==> src/rtl/uart_tx_serializer.sv <==
// uart_tx_serializer: transmit half of the UART.
// Sends start bit, DATA_WIDTH data bits LSB first, an optional parity bit and a
// stop bit, each lasting `prescale` clocks (8, 16 or 32).
// Optional feature macro: UART_TX_PARITY_EN builds the PARITY state and the
// parity logic; without it PAR_EN and PAR_TYP are accepted but ignored.
module uart_tx_serializer #(
  parameter int DATA_WIDTH = 8
) (
  input  logic                  clk,
  input  logic                  reset,
  input  logic [DATA_WIDTH-1:0] P_DATA,
  input  logic                  Data_Valid,
  input  logic                  PAR_EN,
  input  logic                  PAR_TYP,
  input  logic [5:0]            prescale,
  output logic                  TX_OUT,
  output logic                  busy
);

  localparam int IDX_W = (DATA_WIDTH > 1) ? $clog2(DATA_WIDTH) : 1;
  localparam logic [IDX_W-1:0] LAST_IDX = IDX_W'(DATA_WIDTH - 1);

  typedef enum logic [2:0] {
    IDLE   = 3'd0,
    START  = 3'd1,
    DATA   = 3'd2,
`ifdef UART_TX_PARITY_EN
    PARITY = 3'd3,
`endif
    STOP   = 3'd4
  } txState_e;

  txState_e                state_q, state_d;
  logic [5:0]              bitCnt_q, bitCnt_d;
  logic [IDX_W-1:0]        bitIdx_q, bitIdx_d;
  logic [DATA_WIDTH-1:0]   shift_q, shift_d;
  logic [5:0]              prescale_q, prescale_d;
  logic                    txOut_q, txOut_d;
  logic                    busy_q, busy_d;
  logic                    bitTick;
  logic                    prescaleLegal;

`ifdef UART_TX_PARITY_EN
  logic                    parEn_q, parEn_d;
  logic                    parBit_q, parBit_d;
`else
  logic                    unusedParity;
  assign unusedParity = PAR_EN ^ PAR_TYP;
`endif

  assign bitTick       = (bitCnt_q == (prescale_q - 6'd1));
  assign prescaleLegal = (prescale == 6'd8) || (prescale == 6'd16) || (prescale == 6'd32);

  assign TX_OUT = txOut_q;
  assign busy   = busy_q;

  // State, counters, latched frame fields and registered line outputs.
  always_ff @(posedge clk or negedge reset) begin
    if (!reset) begin
      state_q    <= IDLE;
      bitCnt_q   <= '0;
      bitIdx_q   <= '0;
      shift_q    <= '0;
      prescale_q <= '0;
      txOut_q    <= 1'b1;
      busy_q     <= 1'b0;
`ifdef UART_TX_PARITY_EN
      parEn_q    <= 1'b0;
      parBit_q   <= 1'b0;
`endif
    end else begin
      state_q    <= state_d;
      bitCnt_q   <= bitCnt_d;
      bitIdx_q   <= bitIdx_d;
      shift_q    <= shift_d;
      prescale_q <= prescale_d;
      txOut_q    <= txOut_d;
      busy_q     <= busy_d;
`ifdef UART_TX_PARITY_EN
      parEn_q    <= parEn_d;
      parBit_q   <= parBit_d;
`endif
    end
  end

  // Next-state logic; line outputs are decoded from the next state so that
  // they appear in the same cycle the state register takes the new state.
  always_comb begin
    state_d    = state_q;
    bitCnt_d   = bitCnt_q;
    bitIdx_d   = bitIdx_q;
    shift_d    = shift_q;
    prescale_d = prescale_q;
`ifdef UART_TX_PARITY_EN
    parEn_d    = parEn_q;
    parBit_d   = parBit_q;
`endif

    case (state_q)
      IDLE: begin
        bitCnt_d = '0;
        bitIdx_d = '0;
        if (Data_Valid && prescaleLegal) begin
          shift_d    = P_DATA;
          prescale_d = prescale;
`ifdef UART_TX_PARITY_EN
          parEn_d    = PAR_EN;
          parBit_d   = (^P_DATA) ^ PAR_TYP;
`endif
          state_d    = START;
        end
      end
      START: begin
        if (bitTick) begin
          bitCnt_d = '0;
          state_d  = DATA;
        end else begin
          bitCnt_d = bitCnt_q + 6'd1;
        end
      end
      DATA: begin
        if (bitTick) begin
          bitCnt_d = '0;
          if (bitIdx_q == LAST_IDX) begin
            bitIdx_d = '0;
`ifdef UART_TX_PARITY_EN
            state_d  = parEn_q ? PARITY : STOP;
`else
            state_d  = STOP;
`endif
          end else begin
            bitIdx_d = bitIdx_q + 1'b1;
            shift_d  = shift_q >> 1;
          end
        end else begin
          bitCnt_d = bitCnt_q + 6'd1;
        end
      end
`ifdef UART_TX_PARITY_EN
      PARITY: begin
        if (bitTick) begin
          bitCnt_d = '0;
          state_d  = STOP;
        end else begin
          bitCnt_d = bitCnt_q + 6'd1;
        end
      end
`endif
      STOP: begin
        if (bitTick) begin
          bitCnt_d = '0;
          state_d  = IDLE;
        end else begin
          bitCnt_d = bitCnt_q + 6'd1;
        end
      end
      default: begin
        bitCnt_d = '0;
        bitIdx_d = '0;
        state_d  = IDLE;
      end
    endcase

    txOut_d = 1'b1;
    busy_d  = 1'b1;
    case (state_d)
      IDLE:    busy_d  = 1'b0;
      START:   txOut_d = 1'b0;
      DATA:    txOut_d = shift_d[0];
`ifdef UART_TX_PARITY_EN
      PARITY:  txOut_d = parBit_q;
`endif
      STOP:    txOut_d = 1'b1;
      default: busy_d  = 1'b0;
    endcase
  end

endmodule
==> config.mk <==
export PLATFORM = ihp-sg13g2
export DESIGN_NAME = uart_tx_serializer
export DESIGN_NICKNAME = d
export VERILOG_FILES = /design/src/rtl/uart_tx_serializer.sv
export SDC_FILE = /design/constraint.sdc
export NUM_CORES = 1
export LEC_CHECK = 0
export ABC_CLOCK_PERIOD_IN_PS = 1300
export BUFFER_PORTS_ARGS = -buffer_cell sg13g2_buf_2
export CAP_MARGIN = 20
export CORE_ASPECT_RATIO = 0.9
export CORE_MARGIN = 20
export CORE_UTILIZATION = 51
export CTS_BUF_LIST = sg13g2_buf_8 sg13g2_buf_16
export CTS_CLUSTER_SIZE = 4
export DETAILED_ROUTE_END_ITERATION = 7
export HOLD_SLACK_MARGIN = 0.05
export PLACE_DENSITY = 0.82
export SYNTH_ARGS = -nofsm -noshare
export SYNTH_HDL_FRONTEND = slang
export SYNTH_SLANG_ARGS = --single-unit
==> constraint.sdc <==
create_clock -name clk -period 1.3 [get_ports clk]
set_input_delay 0.13 -clock clk [delete_from_list [all_inputs] [get_ports clk]]
set_output_delay 0.13 -clock clk [all_outputs]
set_load 0.02 [all_outputs]
==> ihp-sg13g2_excerpts/config.mk <==
# Some lines of ihp-sg13g2/config.mk
# The design's config.mk overrides what is set with ?=.
export DONT_USE_CELLS += \
sg13g2_lgcp_1 \
sg13g2_sighold \
sg13g2_slgcp_1 \
sg13g2_dfrbp_2
export MIN_ROUTING_LAYER    ?= Metal2
export MAX_ROUTING_LAYER    ?= Metal5
==> ihp-sg13g2_excerpts/tech.lef <==
# Some lines of ihp-sg13g2/lef/sg13g2_tech.lef
LAYER Metal2
  TYPE ROUTING ;
  DIRECTION VERTICAL ;
  PITCH 0.48 ;
  WIDTH 0.20 ;
END Metal2
LAYER Metal3
  TYPE ROUTING ;
  DIRECTION HORIZONTAL ;
  PITCH 0.42 ;
  WIDTH 0.20 ;
END Metal3
LAYER Metal4
  TYPE ROUTING ;
  DIRECTION VERTICAL ;
  PITCH 0.48 ;
  WIDTH 0.20 ;
END Metal4
LAYER Metal5
  TYPE ROUTING ;
  DIRECTION HORIZONTAL ;
  PITCH 0.42 ;
  WIDTH 0.20 ;
END Metal5
# Some lines of ihp-sg13g2/lef/sg13g2_stdcell.lef
SITE CoreSite
  CLASS CORE ;
  SIZE 0.48 BY 3.78 ;
END CoreSite
==> ihp-sg13g2_excerpts/setRC.tcl <==
# Some lines of ihp-sg13g2/setRC.tcl
# kohm/um and pF/um, for estimates until the routed wires are extracted.
set_layer_rc -layer Metal2 -resistance 2.53519E-03 -capacitance 1.69121E-04
set_layer_rc -layer Metal3 -resistance 1.54329E-03 -capacitance 1.82832E-04
set_layer_rc -layer Metal4 -resistance 6.31424E-04 -capacitance 1.66454E-04
set_layer_rc -layer Metal5 -resistance 6.84051E-04 -capacitance 8.57431E-05
set_wire_rc -signal -resistance 2.07259E-03 -capacitance 1.73072E-04
set_wire_rc -clock -resistance 2.48603E-03 -capacitance 1.44812E-04
==> ihp-sg13g2_excerpts/cells.lib <==
/* Excerpt of the cell library that the flow read, with its values unchanged. It holds, for a
   selection of cell families, the type with the most instances after synthesis (run 1). It also
   covers part of the worst setup path after synthesis (run 1). Some of that path's arcs have their
   delay table, with only the index points near the path's slews and loads. Of an arc's conditions,
   only those that set its delay on the path are kept. Everything else is left out. */
/* ihp-sg13g2/lib/sg13g2_stdcell_typ_1p20V_25C.lib */
library (sg13g2_stdcell_typ_1p20V_25C) {
  delay_model : table_lookup;
  capacitive_load_unit (1,pf);
  leakage_power_unit : "1pW";
  time_unit : "1ns";
  voltage_unit : "1V";
  input_threshold_pct_fall : 50;
  input_threshold_pct_rise : 50;
  nom_temperature : 25;
  nom_voltage : 1.2;
  output_threshold_pct_fall : 50;
  output_threshold_pct_rise : 50;
  slew_lower_threshold_pct_fall : 20;
  slew_lower_threshold_pct_rise : 20;
  slew_upper_threshold_pct_fall : 80;
  slew_upper_threshold_pct_rise : 80;
  operating_conditions (sg13g2_stdcell_typ_1p20V_25C) {
    process : 1;
    temperature : 25;
    voltage : 1.2;
  }
  lu_table_template (TIMING_DELAY_7x7ds1) {
    variable_1 : input_net_transition;
    variable_2 : total_output_net_capacitance;
  }
  cell (sg13g2_a221oi_1) {
    area : 14.5152;
    pin (Y) {
      direction : "output";
      function : "!((A1*A2)+(B1*B2)+C1)";
      max_capacitance : 0.3;
      timing () {
        related_pin : "A2";
        timing_sense : negative_unate;
        timing_type : combinational;
        when : "(A1 * B1 * !B2 * !C1)";
        cell_rise (TIMING_DELAY_7x7ds1) {
          index_1 ("0.0186, 0.0966");
          index_2 ("0.001, 0.0234");
          values ( \
            "0.118621, 0.318279", \
            "0.148888, 0.349803" \
          );
        }
      }
    }
    pin (A1) {
      direction : "input";
      capacitance : 0.00296655;
    }
    pin (A2) {
      direction : "input";
      capacitance : 0.00300247;
    }
    pin (B1) {
      direction : "input";
      capacitance : 0.00292453;
    }
    pin (B2) {
      direction : "input";
      capacitance : 0.00302059;
    }
    pin (C1) {
      direction : "input";
      capacitance : 0.0028559;
    }
  }
  cell (sg13g2_buf_4) {
    area : 14.5152;
    pin (X) {
      direction : "output";
      function : "A";
      max_capacitance : 1.2;
      timing () {
        related_pin : "A";
        timing_sense : positive_unate;
        timing_type : combinational;
        cell_rise (TIMING_DELAY_7x7ds1) {
          index_1 ("0.0966, 0.174, 0.3294, 0.6408");
          index_2 ("0.001, 0.0936");
          values ( \
            "0.112562, 0.189354", \
            "0.142069, 0.221334", \
            "0.186016, 0.270647", \
            "0.250398, 0.343617" \
          );
        }
      }
    }
    pin (A) {
      direction : "input";
      capacitance : 0.00370215;
    }
  }
  cell (sg13g2_dfrbpq_1) {
    area : 48.9888;
    cell_leakage_power : 510.516;
    pin (Q) {
      direction : "output";
      function : "IQ";
      max_capacitance : 0.3;
    }
    pin (CLK) {
      direction : "input";
      capacitance : 0.00276968;
    }
    pin (D) {
      direction : "input";
      capacitance : 0.00141962;
    }
    pin (RESET_B) {
      direction : "input";
      capacitance : 0.00508666;
    }
    ff (IQ,IQN) {
      clear : "RESET_B'";
      clocked_on : "CLK";
      next_state : "D";
    }
  }
  cell (sg13g2_mux2_1) {
    area : 18.144;
    pin (X) {
      direction : "output";
      function : "(!S*A0)+(S*A1)";
      max_capacitance : 0.3;
      timing () {
        related_pin : "S";
        timing_sense : negative_unate;
        timing_type : combinational;
        when : "(A0 * !A1)";
        cell_fall (TIMING_DELAY_7x7ds1) {
          index_1 ("0.0966, 0.174");
          index_2 ("0.001, 0.0234");
          values ( \
            "0.171992, 0.237997", \
            "0.193266, 0.259153" \
          );
        }
      }
    }
    pin (A0) {
      direction : "input";
      capacitance : 0.00278055;
    }
    pin (A1) {
      direction : "input";
      capacitance : 0.00288461;
    }
    pin (S) {
      direction : "input";
      capacitance : 0.00505031;
    }
  }
  cell (sg13g2_nand2_1) {
    area : 7.2576;
    cell_leakage_power : 81.2456;
    pin (Y) {
      direction : "output";
      function : "!(A*B)";
      max_capacitance : 0.3;
    }
    pin (A) {
      direction : "input";
      capacitance : 0.00288593;
    }
    pin (B) {
      direction : "input";
      capacitance : 0.00297812;
    }
  }
  cell (sg13g2_nand3b_1) {
    area : 12.7008;
    pin (Y) {
      direction : "output";
      function : "!(!A_N*B*C)";
      max_capacitance : 0.3;
      timing () {
        related_pin : "B";
        timing_sense : negative_unate;
        timing_type : combinational;
        cell_fall (TIMING_DELAY_7x7ds1) {
          index_1 ("0.0186, 0.0966");
          index_2 ("0.001, 0.0234");
          values ( \
            "0.0562315, 0.19242", \
            "0.0810279, 0.225939" \
          );
        }
      }
    }
    pin (A_N) {
      direction : "input";
      capacitance : 0.00222256;
    }
    pin (B) {
      direction : "input";
      capacitance : 0.00297309;
    }
    pin (C) {
      direction : "input";
      capacitance : 0.00298984;
    }
  }
  cell (sg13g2_nor2_1) {
    area : 7.2576;
    cell_leakage_power : 82.9235;
    pin (Y) {
      direction : "output";
      function : "!(A+B)";
      max_capacitance : 0.3;
    }
    pin (A) {
      direction : "input";
      capacitance : 0.00304068;
    }
    pin (B) {
      direction : "input";
      capacitance : 0.00291906;
    }
  }
}
# The excerpt's cells in the synthesized netlist (run 1)
[synth_cell_usage] cell_type="dfrbpq_1" n=28 area_um2=1371.7
[synth_cell_usage] cell_type="nand2_1" n=22 area_um2=159.7
[synth_cell_usage] cell_type="nor2_1" n=11 area_um2=79.8
[synth_cell_usage] cell_type="mux2_1" n=5 area_um2=90.7
[synth_cell_usage] cell_type="nand3b_1" n=3 area_um2=38.1
[synth_cell_usage] cell_type="a221oi_1" n=1 area_um2=14.5
[synth_cell_usage] cell_type="buf_4" n=1 area_um2=14.5
[synth_cell_usage] cell_type="other types (20)" n=83 area_um2=850.7
[synth_cell_usage] cell_type="all cells" n=154 area_um2=2619.7

# Cell delays on the worst setup path before layout (run 1)
# Ideal clock, no wire load.
[synth_path_start] kind="flip-flop to flip-flop" launch_clk_at_ns=0.0000
[synth_arcs] cell_type="dfrbpq_1" arc="CLK->Q" edges="rise->fall" in_slew_ns=0.0000 fanout=4 output_load_pF=0.0166 cell_delay_ns=0.1835 t_out_ns=0.1835
[synth_arcs] cell_type="nor4_2" arc="B->Y" edges="fall->rise" in_slew_ns=0.0592 fanout=3 output_load_pF=0.0112 cell_delay_ns=0.1812 t_out_ns=0.3647
[synth_arcs] cell_type="xnor2_1" arc="B->Y" edges="rise->rise" in_slew_ns=0.1584 fanout=1 output_load_pF=0.0031 cell_delay_ns=0.1238 t_out_ns=0.4885
[synth_arcs] cell_type="nand3b_1" arc="B->Y" edges="rise->fall" in_slew_ns=0.0791 fanout=1 output_load_pF=0.0030 cell_delay_ns=0.0879 t_out_ns=0.5764
[synth_arcs] cell_type="a221oi_1" arc="A2->Y" edges="fall->rise" in_slew_ns=0.0582 fanout=3 output_load_pF=0.0090 cell_delay_ns=0.2054 t_out_ns=0.7818
[synth_arcs] cell_type="buf_4" arc="A->X" edges="rise->rise" in_slew_ns=0.1813 fanout=10 output_load_pF=0.0365 cell_delay_ns=0.1746 t_out_ns=0.9565
[synth_arcs] cell_type="nand2b_2" arc="B->Y" edges="rise->fall" in_slew_ns=0.0589 fanout=1 output_load_pF=0.0030 cell_delay_ns=0.0434 t_out_ns=0.9999
[synth_arcs] cell_type="a22oi_1" arc="A2->Y" edges="fall->rise" in_slew_ns=0.0301 fanout=3 output_load_pF=0.0111 cell_delay_ns=0.1252 t_out_ns=1.1251
[synth_arcs] cell_type="mux2_1" arc="S->X" edges="rise->fall" in_slew_ns=0.1337 fanout=1 output_load_pF=0.0014 cell_delay_ns=0.1834 t_out_ns=1.3085
[synth_capture] arrival_time_ns=1.3085 required_time_ns=1.1782 path_slack_ns=-0.1303

==> flow_metrics.py, run 1 <==
metrics = {
    "outcome": {
        "run_status": "finished, violations left",
        "violations": "setup timing",
    },
    "cts": {
        "clock_tree_from_tritoncts": "built",
        "clock_sink_count": 28,
        "worst_setup_hold_path_clk_slew_ns": 0.03,
        "number_of_buffers_inserted_by_hold_repair_at_cts": 0,
        "cts_inserted_buffers": 5,
        "cts.root.buffer_cell": "sg13g2_buf_8",
        "worstSkewPairLatency_ns": 0.14,
        "cts_buffer_depth": 2,
        "count_of_h_tree_levels_built_during_cts": 2,
    },
    "power": {
        "power-per-cell-area_mw_per_mm2": 871,
        "p_leak_uw": 0.121,
        "irDropWorstVdd_mv": 6.04,
        "fin_total_pwr_uw": 2790,
    },
    "cells_and_area": {
        "final_nets": 229,
        "areaGrowthSynthToFinish_pct": 22.4,
        "diodes": 0,
        "finalNonFillerCells": 211,
        "post_route_cell_area_mm2": 0.00321,
        "final_layout_size_suffix_gt1_share_pct": 19.4,
    },
    "detailed_routing": {
        "routed-wl-metal3_mm": 2.03,
        "wire_per_inst_um": 21.9,
        "ant_nets": 0,
        "metal4_wirelength_um": 130,
        "dr.first_iter.drc_count": 63,
        "totalWireLength_mm": 4.61,
        "remaining_drc_errors": 0,
        "route.vias.total": 1251,
        "vias_per_cell": 5.93,
        "first_pass_iters": 4,
        "metal2_length_mm": 2.46,
    },
    "floorplan": {
        "rows": 17,
        "die_y_um": 108,
        "floorplan.tapcells": 0,
        "coreArea_mm2": 0.00484,
        "chipWidth_um": 116,
        "initial_utilization_pct": 54.1,
        "floorplan.die_area_mm2": 0.0125,
        "ios": 21,
    },
    "place": {
        "globalplace.congestion": 0.524,
        "dpl.cell_count": 197,
        "detailedPlacementHpwl_mm": 3.53,
        "place_area_mm2": 0.00298,
        "place_ws_ns": -0.166,
        "port_buffers": 18,
    },
    "synth": {
        "post-synth-top-area-cell": "sg13g2_dfrbpq_1",
        "postSynthCellCount": 154,
        "yosys.area.top_type_share_pct": 52.4,
        "netlist_area_mm2": 0.00262,
        "synth.avg_cell_area_um2": 17.0,
        "synth_cell_type_count": 27,
        "synth.cells.most_frequent": "sg13g2_dfrbpq_1 (28), sg13g2_nand2_1 (22), sg13g2_nor2_1 (11), sg13g2_nand2b_1 (10), sg13g2_xnor2_1 (8)",
        "ys_seq_area_share_pct": 52.4,
        "postSynthNetCount": 173,
        "most_used_dff_post_synth": "sg13g2_dfrbpq_1",
        "ys.warnings.count": 1,
        "post-synth-top-count-cell": "sg13g2_dfrbpq_1",
        "synth.area.top_cells": "sg13g2_dfrbpq_1 (52%), sg13g2_nand2_1 (6.1%), sg13g2_xnor2_1 (4.4%)",
        "synth.ff_latch_count": 28,
    },
    "job": {
        "max-cap-violations": 0,
    },
    "timing": {
        "worst_hold_slack_ns": 0.162,
        "post-route-period-util_pct": 114,
        "post-route-worst-setup-slack_ns": -0.180,
        "hold_viol": 0,
        "max_slew_margin_pct": 90.7,
        "post-route-min-period_ns": 1.48,
        "number_of_max_fanout_violations_in_the_final_report": 0,
        "timing_max_transition_violations_final": 0,
        "report.final.setup_viol": 21,
        "timing.clock.skew_ns": 0.00396,
        "tightest_slew_ns": 0.232,
        "setup_repair_after_global_routing_missed_its_margin": "yes",
        "fmax_ghz": 0.676,
    },
    "critical_path": {
        "rr_worst_depth": 10,
        "crit_path_start_kind": "flip-flop",
        "critical_path_class": "flip-flop to flip-flop",
        "worstSetupEndpointType": "flip-flop",
        "critical_path_peak_fanout": 6,
        "crit_required_ns": 1.33,
        "worst_ep_arrival_time_ns": 1.51,
    },
    "worst_hold_path": {
        "worst_hold_path.num_cells": 3,
        "hp-class": "input port to flip-flop",
    },
    "grt": {
        "globalRouteOverflowTotal": 0,
        "grt_antenna_before_repair": 0,
        "groute.usage.overall_pct": 5.52,
        "grt_pass1_wl_mm": 7.62,
        "grt_start_max_net_pins": 9,
        "number_of_global_route_vias_before_repair": 1267,
    },
}
## area by class of cell
class | instances | area (um^2)
clock buffers | 5 | 118
clock inverters | 3 | 16.3
fillers | 238 | 1640
inverters | 7 | 39.9
multi-input cells | 116 | 1230
flip-flops and latches | 28 | 1380
repair buffers | 52 | 430
## worst paths after layout
path | from | end | slack [ns]
worst max-delay path | prescale_q[3] | bitIdx_q[1] | -0.18
max in group asynchronous | reset | shift_q[1] | 0.69
worst min register to register | shift_q[1] | shift_q[1] | 0.29
worst min-delay path | P_DATA[7] | shift_q[7] | 0.16
min in group asynchronous | reset | bitCnt_q[2] | 0.22
worst max register to register | prescale_q[3] | bitIdx_q[1] | -0.18
## flip-flops by register name, summed over array words and instances (netlist names)
signal	cells
shift_q	8
TX_OUT	1
busy	1
state_q	3
bitCnt_q	6
prescale_q	6
bitIdx_q	3
## logic make-up after synthesis
group | Yosys count | synth area share, %
simple gates | 77 | 26.3
flops | 28 | 52.4
compound gates | 21 | 8.09
xor+xnor | 13 | 7.20
buf+inv | 10 | 2.56
mux | 5 | 3.46
## cells in the final DEF (no fill, tap or decap)
cell             instances
sg13g2_nor2_1            7
sg13g2_buf_2            20
sg13g2_nand2b_2          2
sg13g2_nor4_1            4
sg13g2_a21oi_2           2
sg13g2_nand4_1           3
sg13g2_mux2_1            5
sg13g2_a21oi_1           4
sg13g2_nand2b_1          9
sg13g2_dfrbpq_1         26
sg13g2_nand3_1           4
sg13g2_xor2_1            5
sg13g2_buf_8             6
sg13g2_buf_1            31
sg13g2_and4_1            1
sg13g2_nor3_2            2
sg13g2_and2_1            2
sg13g2_inv_1             9
sg13g2_nor2b_1           7
sg13g2_a221oi_1          1
sg13g2_dfrbpq_2          2
sg13g2_a22oi_1           7
sg13g2_nand3b_1          3
sg13g2_or2_1             2
sg13g2_and3_2            1
sg13g2_nand2_1          22
sg13g2_nor4_2            1
sg13g2_inv_2             1
sg13g2_xnor2_1           8
sg13g2_nor2_2            4
sg13g2_o21ai_1           6
sg13g2_nor3_1            3
sg13g2_a21o_1            1
## power by group
group | internal (uW) | total, uW | switching, uW
Combinational | 350 | 711 | 361
Clock | 291 | 487 | 196
Sequential | 1500 | 1590 | 96.7
Total | 2140 | 2790 | 653
## critical path: stages, from the launching register on
cell and delay [ns]:
sg13g2_dfrbpq_2 0.18, sg13g2_nor4_2 0.20, sg13g2_xnor2_1 0.14, sg13g2_nand3b_1 0.10, sg13g2_a221oi_1 0.14, sg13g2_buf_2 0.14, sg13g2_buf_8 0.09, sg13g2_buf_1 0.07
sg13g2_nand2_1 0.06, sg13g2_xnor2_1 0.11, sg13g2_a21o_1 0.12
## what timing repair did
action | 4_1_cts | 5_1_grt
endpoints found under the setup margin | 22 | 25
setup buffers | 2 | 4
gates cloned | 0 | 0
pin swaps | 7 | 14
gates resized for setup | 5 | 7
hold endpoints to repair | 0 | 0
## per-layer routing
layer	share of wire (%)	vias to the layer above	global-route usage (%)
Metal4	2.8	0	0
Metal5	0	-	0
Metal2	53	567	15.2
Metal1	-	662	-
Metal3	44	22	8.12
## stage by stage
step                      TNS (ns)  utilization (%)
after floorplan             -0.307                -
after global placement       -1.02             61.5
after detailed placement     -1.85             61.5
after CTS                    -2.01             65.0
after global routing         -4.29             66.2
final                        -2.30             66.2
Note: power is estimated with default switching activity, not from simulation.
==> run 2, diff against run 1 <==
Settings changed: CAP_MARGIN 20 to default, REMOVE_ABC_BUFFERS from default to 1.
==> flow_metrics.py, run 2 (synthesis results as in run 1) <==
metrics = {
    "place": {
        "port_buffers": 18,
        "globalplace.congestion": 0.522,
        "detailedPlacementHpwl_mm": 3.67,
    },
    "detailed_routing": {
        "first_pass_iters": 4,
        "dr.first_iter.drc_count": 107,
        "ant_nets": 0,
        "totalWireLength_mm": 4.91,
        "remaining_drc_errors": 0,
        "route.vias.total": 1316,
        "vias_per_cell": 6.18,
        "wire_per_inst_um": 23.0,
    },
    "cells_and_area": {
        "multi_input_area_mm2": 0.00125,
        "most_common_cell_after_layout_fill_and_taps_aside": "sg13g2_buf_1",
        "largest_register_by_flop_count": "shift_q",
        "diodes": 0,
        "reg_top3": "shift_q (8), bitCnt_q (6), prescale_q (6)",
        "number_of_flip_flops_under_the_largest_register_name": 8,
        "final_nets": 234,
        "n_fill_cell": 231,
        "final_layout_size_suffix_gt1_share_pct": 22.1,
        "layout.cells.most_common_list": "sg13g2_buf_1 (33), sg13g2_dfrbpq_1 (26), sg13g2_buf_2 (24)",
        "sequential_cell_area_mm2": 0.00138,
        "layout.core_utilization_pct": 66.8,
        "areaGrowthSynthToFinish_pct": 23.5,
    },
    "floorplan": {
        "die_y_um": 108,
        "coreArea_mm2": 0.00484,
        "ios": 21,
        "floorplan.tapcells": 0,
        "initial_utilization_pct": 54.1,
        "chipWidth_um": 116,
        "floorplan.die_area_mm2": 0.0125,
        "rows": 17,
    },
    "cts": {
        "number_of_buffers_inserted_by_hold_repair_at_cts": 0,
        "cts_buffer_depth": 2,
        "clock_sink_count": 28,
        "count_of_h_tree_levels_built_during_cts": 2,
        "clock_tree_from_tritoncts": "built",
        "worst_setup_hold_path_clk_slew_ns": 0.03,
        "worstSkewPairLatency_ns": 0.14,
        "cts.root.buffer_cell": "sg13g2_buf_8",
        "cts_inserted_buffers": 5,
    },
    "timing": {
        "post-route-period-util_pct": 113,
        "tightest_slew_ns": 0.229,
        "setup_repair_after_global_routing_missed_its_margin": "yes",
        "number_of_max_fanout_violations_in_the_final_report": 0,
        "report.final.setup_viol": 22,
        "fmax_ghz": 0.680,
        "hold_viol": 0,
        "timing.clock.skew_ns": 0.00200,
        "max_slew_margin_pct": 90.9,
        "timing_max_transition_violations_final": 0,
        "post-route-min-period_ns": 1.47,
        "setup-tns-final_ns": -1.89,
        "post-route-worst-setup-slack_ns": -0.171,
    },
    "critical_path": {
        "regToRegSetupSlack_ns": -0.17,
        "worst_ep_arrival_time_ns": 1.50,
        "crit_path_start_kind": "flip-flop",
        "crit_required_ns": 1.33,
        "worstSetupEndpointType": "flip-flop",
        "critical_path_peak_fanout": 6,
        "critical_path_class": "flip-flop to flip-flop",
    },
    "outcome": {
        "violations": "setup timing",
        "run_status": "finished, violations left",
    },
    "grt": {
        "grt_start_max_net_pins": 9,
        "number_of_global_route_vias_before_repair": 1306,
        "grt_pass1_wl_mm": 7.92,
        "groute.usage.overall_pct": 5.76,
        "globalRouteOverflowTotal": 0,
        "grt_antenna_before_repair": 0,
    },
    "power": {
        "fin_total_pwr_uw": 2810,
        "p_leak_uw": 0.121,
        "irDropWorstVdd_mv": 11.1,
        "power-per-cell-area_mw_per_mm2": 867,
    },
    "worst_hold_path": {
        "hp-class": "input port to flip-flop",
    },
    "job": {
        "max-cap-violations": 0,
    },
}
[run 2: repair_timing]
item | in CTS | in global routing
resized for setup | 7 | 12
setup buffers | 2 | 5
endpoints found under the setup margin | 22 | 25
pin swaps | 22 | 2
[run 2: path summary, 6_finish.rpt]
check,from,cells after the start,endpoint
setup / recovery,prescale_q[0],9,TX_OUT
hold / removal,P_DATA[7],3,shift_q[7]
setup reg to reg,prescale_q[0],9,TX_OUT
hold reg to reg,shift_q[2],2,shift_q[2]
max in group asynchronous,reset,2,bitCnt_q[4]
min in group asynchronous,reset,1,shift_q[7]
[run 2: layer usage]
metal	routed length (um)	part of all wire [%]	up-vias	track usage, %
Metal5	0	0	-	0
Metal4	165	3.4	0	0
Metal3	2170	44	37	8.28
Metal2	2570	52	612	16.1
Metal1	-	-	667	-
[run 2: per-stage QoR]
stage | hold WS (ns) | setup slack (ns) | cells | area [um^2]
after floorplan | 0.226 | -0.345 | 151 | 2590
after global placement | 0.270 | -0.0995 | 201 | 2990
after detailed placement | 0.274 | -0.178 | 201 | 2990
after CTS | 0.168 | -0.143 | 208 | 3150
after global routing | 0.190 | -0.260 | 213 | 3240
final | 0.163 | -0.171 | 213 | 3240
[run 2: power breakdown]
group	switching (uW)	internal (uW)
logic	390	354
clock network	190	284
registers	94.5	1490
total	675	2130
[run 2: cell type report]
| class | count | share of cell area, % |
|---|---|---|
| repair buffers | 57 | 14.1 |
| clock buffers | 5 | 3.64 |
| flip-flops and latches | 28 | 42.5 |
| inverters | 7 | 1.23 |
| multi-input cells | 116 | 38.5 |
[run 2: worst max-delay path: stages (launching register included)]
cell and delay (ns):
sg13g2_dfrbpq_2 0.19, sg13g2_nor4_2 0.20, sg13g2_nand4_1 0.13, sg13g2_nor2b_1 0.10
sg13g2_a221oi_1 0.18, sg13g2_buf_2 0.16, sg13g2_buf_2 0.09, sg13g2_a21oi_2 0.06
sg13g2_nor3_2 0.12, sg13g2_mux2_1 0.12
==> run 3, diff against run 2 <==
Settings changed: ABC_AREA from default to 1.
==> flow_metrics.py, run 3 <==
metrics = {
    "place": {
        "detailedPlacementHpwl_mm": 3.16,
        "port_buffers": 18,
        "place_ws_ns": -0.00952,
        "globalplace.congestion": 0.502,
        "place_area_mm2": 0.00276,
    },
    "grt": {
        "grt_start_max_net_pins": 9,
        "grt_pass1_wl_mm": 6.65,
        "number_of_global_route_vias_before_repair": 1153,
        "groute.usage.overall_pct": 5.00,
        "grt_antenna_before_repair": 0,
        "globalRouteOverflowTotal": 0,
    },
    "critical_path": {
        "worst_ep_arrival_time_ns": 1.30,
        "regToRegSetupSlack_ns": 0.02,
        "worstSetupEndpointType": "flip-flop",
        "critical_path.reg2reg.startpoint": "prescale_q[0]",
        "rr_worst_depth": 12,
        "crit_required_ns": 1.31,
        "r2r_end": "shift_q[7]",
        "critical_path_peak_fanout": 7,
        "critical_path_class": "flip-flop to flip-flop",
        "crit_path_start_kind": "flip-flop",
    },
    "cells_and_area": {
        "reg_top3": "shift_q (8), bitCnt_q (6), prescale_q (6)",
        "final_layout_size_suffix_gt1_share_pct": 28.8,
        "diodes": 0,
        "areaGrowthSynthToFinish_pct": 20.3,
        "most_common_cell_after_layout_fill_and_taps_aside": "sg13g2_dfrbpq_1",
        "number_of_flip_flops_under_the_largest_register_name": 8,
        "final_nets": 226,
        "post_route_cell_area_mm2": 0.00308,
        "layout.cells.most_common_list": "sg13g2_dfrbpq_1 (26), sg13g2_inv_1 (22), sg13g2_buf_2 (19)",
        "largest_register_by_flop_count": "shift_q",
    },
    "timing": {
        "max_slew_margin_pct": 90.4,
        "fmax_ghz": 0.779,
        "hold_viol": 0,
        "timing_max_transition_violations_final": 0,
        "setup_repair_after_global_routing_missed_its_margin": "yes",
        "post-route-period-util_pct": 98.7,
        "timing.clock.skew_ns": 0.00222,
        "tightest_slew_ns": 0.241,
        "post-route-worst-setup-slack_ns": 0.0170,
        "number_of_max_fanout_violations_in_the_final_report": 0,
        "report.final.setup_viol": 0,
        "post-route-min-period_ns": 1.28,
    },
    "power": {
        "irDropWorstVdd_mv": 8.42,
        "p_leak_uw": 0.124,
        "power-per-cell-area_mw_per_mm2": 1010,
        "fin_total_pwr_uw": 3100,
    },
    "cts": {
        "count_of_h_tree_levels_built_during_cts": 2,
        "clock_sink_count": 28,
        "clock_tree_from_tritoncts": "built",
        "worst_setup_hold_path_clk_slew_ns": 0.03,
        "cts_buffer_depth": 2,
        "cts.root.buffer_cell": "sg13g2_buf_8",
        "cts_inserted_buffers": 5,
        "worstSkewPairLatency_ns": 0.14,
    },
    "detailed_routing": {
        "vias_per_cell": 5.83,
        "metal2_length_mm": 2.20,
        "route.vias.total": 1196,
        "remaining_drc_errors": 0,
        "wire_per_inst_um": 20.8,
        "metal4_wirelength_um": 199,
        "totalWireLength_mm": 4.27,
        "dr.first_iter.drc_count": 82,
        "ant_nets": 0,
        "first_pass_iters": 4,
        "routed-wl-metal3_mm": 1.87,
    },
    "synth": {
        "ys.warnings.count": 1,
        "synth.avg_cell_area_um2": 15.6,
        "synth.ff_latch_count": 28,
        "most_used_dff_post_synth": "sg13g2_dfrbpq_1",
        "post-synth-top-count-cell": "sg13g2_nand2_1",
        "synth.area.top_cells": "sg13g2_dfrbpq_1 (54%), sg13g2_nand2_1 (8.8%), sg13g2_inv_1 (4.9%)",
        "synth_cell_type_count": 25,
        "netlist_area_mm2": 0.00256,
        "synth.cells.most_frequent": "sg13g2_nand2_1 (31), sg13g2_dfrbpq_1 (28), sg13g2_inv_1 (23), sg13g2_nor2_1 (15), sg13g2_nand3_1 (11)",
        "ys_seq_area_share_pct": 53.6,
        "post-synth-top-area-cell": "sg13g2_dfrbpq_1",
        "postSynthCellCount": 164,
        "yosys.area.top_type_share_pct": 53.6,
    },
    "floorplan": {
        "rows": 17,
        "floorplan.die_area_mm2": 0.0123,
        "die_y_um": 107,
        "chipWidth_um": 115,
        "coreArea_mm2": 0.00478,
        "ios": 21,
        "floorplan.tapcells": 0,
        "initial_utilization_pct": 53.5,
    },
    "job": {
        "max-cap-violations": 0,
    },
    "outcome": {
        "run_status": "complete, no violations",
    },
    "worst_hold_path": {
        "hold_path_end": "shift_q[7]",
        "timing.hold.worst.start": "P_DATA[7]",
        "worst_hold_path.num_cells": 3,
        "hp-class": "input port to flip-flop",
    },
}
[run 3: worst max-delay path by stage]
| stage | startpoint | endpoint | slack (ns) |
|---|---|---|---|
| 6_report | prescale_q[0] | shift_q[7] | 0.02 |
| 5_1_grt | prescale_q[0] | shift_q[6] | -0.09 |
| 4_1_cts | prescale_q[1] | TX_OUT | 0.02 |
| 3_5_place_dp | prescale_q[1] | shift_q[3] | -0.01 |
| 3_3_place_gp | prescale_q[1] | TX_OUT | 0.05 |
| 2_1_floorplan | prescale_q[1] | busy | 0.17 |
[run 3: critical path: stages, from the launching register on]
cell             delay [ns]
sg13g2_dfrbpq_2        0.19
sg13g2_nor2_2          0.09
sg13g2_nand3_1         0.16
sg13g2_buf_1           0.11
sg13g2_buf_1           0.07
sg13g2_nand4_1         0.05
sg13g2_nand2_2         0.09
sg13g2_nand3_1         0.09
sg13g2_inv_2           0.06
sg13g2_nor2_2          0.08
sg13g2_buf_8           0.10
sg13g2_nand2_2         0.04
sg13g2_o21ai_1         0.03
[run 3: area by class of cell]
type / count / area (um^2)
fill: 246 / 1700
timing repair buffer: 37 / 343
multi-input combinational: 111 / 1110
inverter: 24 / 134
sequential: 28 / 1380
clock buffer: 5 / 118
[run 3: routing by layer]
| layer | vias to the layer above | track usage [%] | share of wire, % |
|---|---|---|---|
| Metal1 | 638 | - | - |
| Metal2 | 525 | 12.9 | 51 |
| Metal3 | 33 | 7.69 | 44 |
| Metal4 | 0 | 0.0804 | 4.7 |
| Metal5 | - | 0 | 0 |
[run 3: logic make-up after synthesis]
family	share of synthesized area (%)
AOI/OAI and AO/OA	9.00
xor gates and xnor gates	5.11
and+or+nand+nor	25.3
muxes	1.42
buffers and inverters	5.53
DFF	53.6
[run 3: power by group]
group          total (uW)  internal [uW]  switching [uW]
clock                 468            284             184
combinational         922            424             498
sequential           1710           1570             136
[run 3: timing repair]
action                                  in CTS  in global routing
gates cloned                                 0                  0
resized for setup                            0                 20
pin swaps                                    3                  7
endpoints found under the setup margin      10                 20
setup buffers                                5                  8
hold buffers                                 0                  0
[run 3: stage by stage]
stage / setup TNS (ns) / hold slack (ns) / instances / util [%]
after CTS: 0 / 0.155 / 197 / 61.2
after floorplan: 0 / 0.227 / 163 / -
after global routing: -1.09 / 0.171 / 205 / 64.4
final: 0 / 0.163 / 205 / 64.4
after global placement: 0 / 0.283 / 187 / 57.6
after detailed placement: -0.0186 / 0.285 / 187 / 57.6
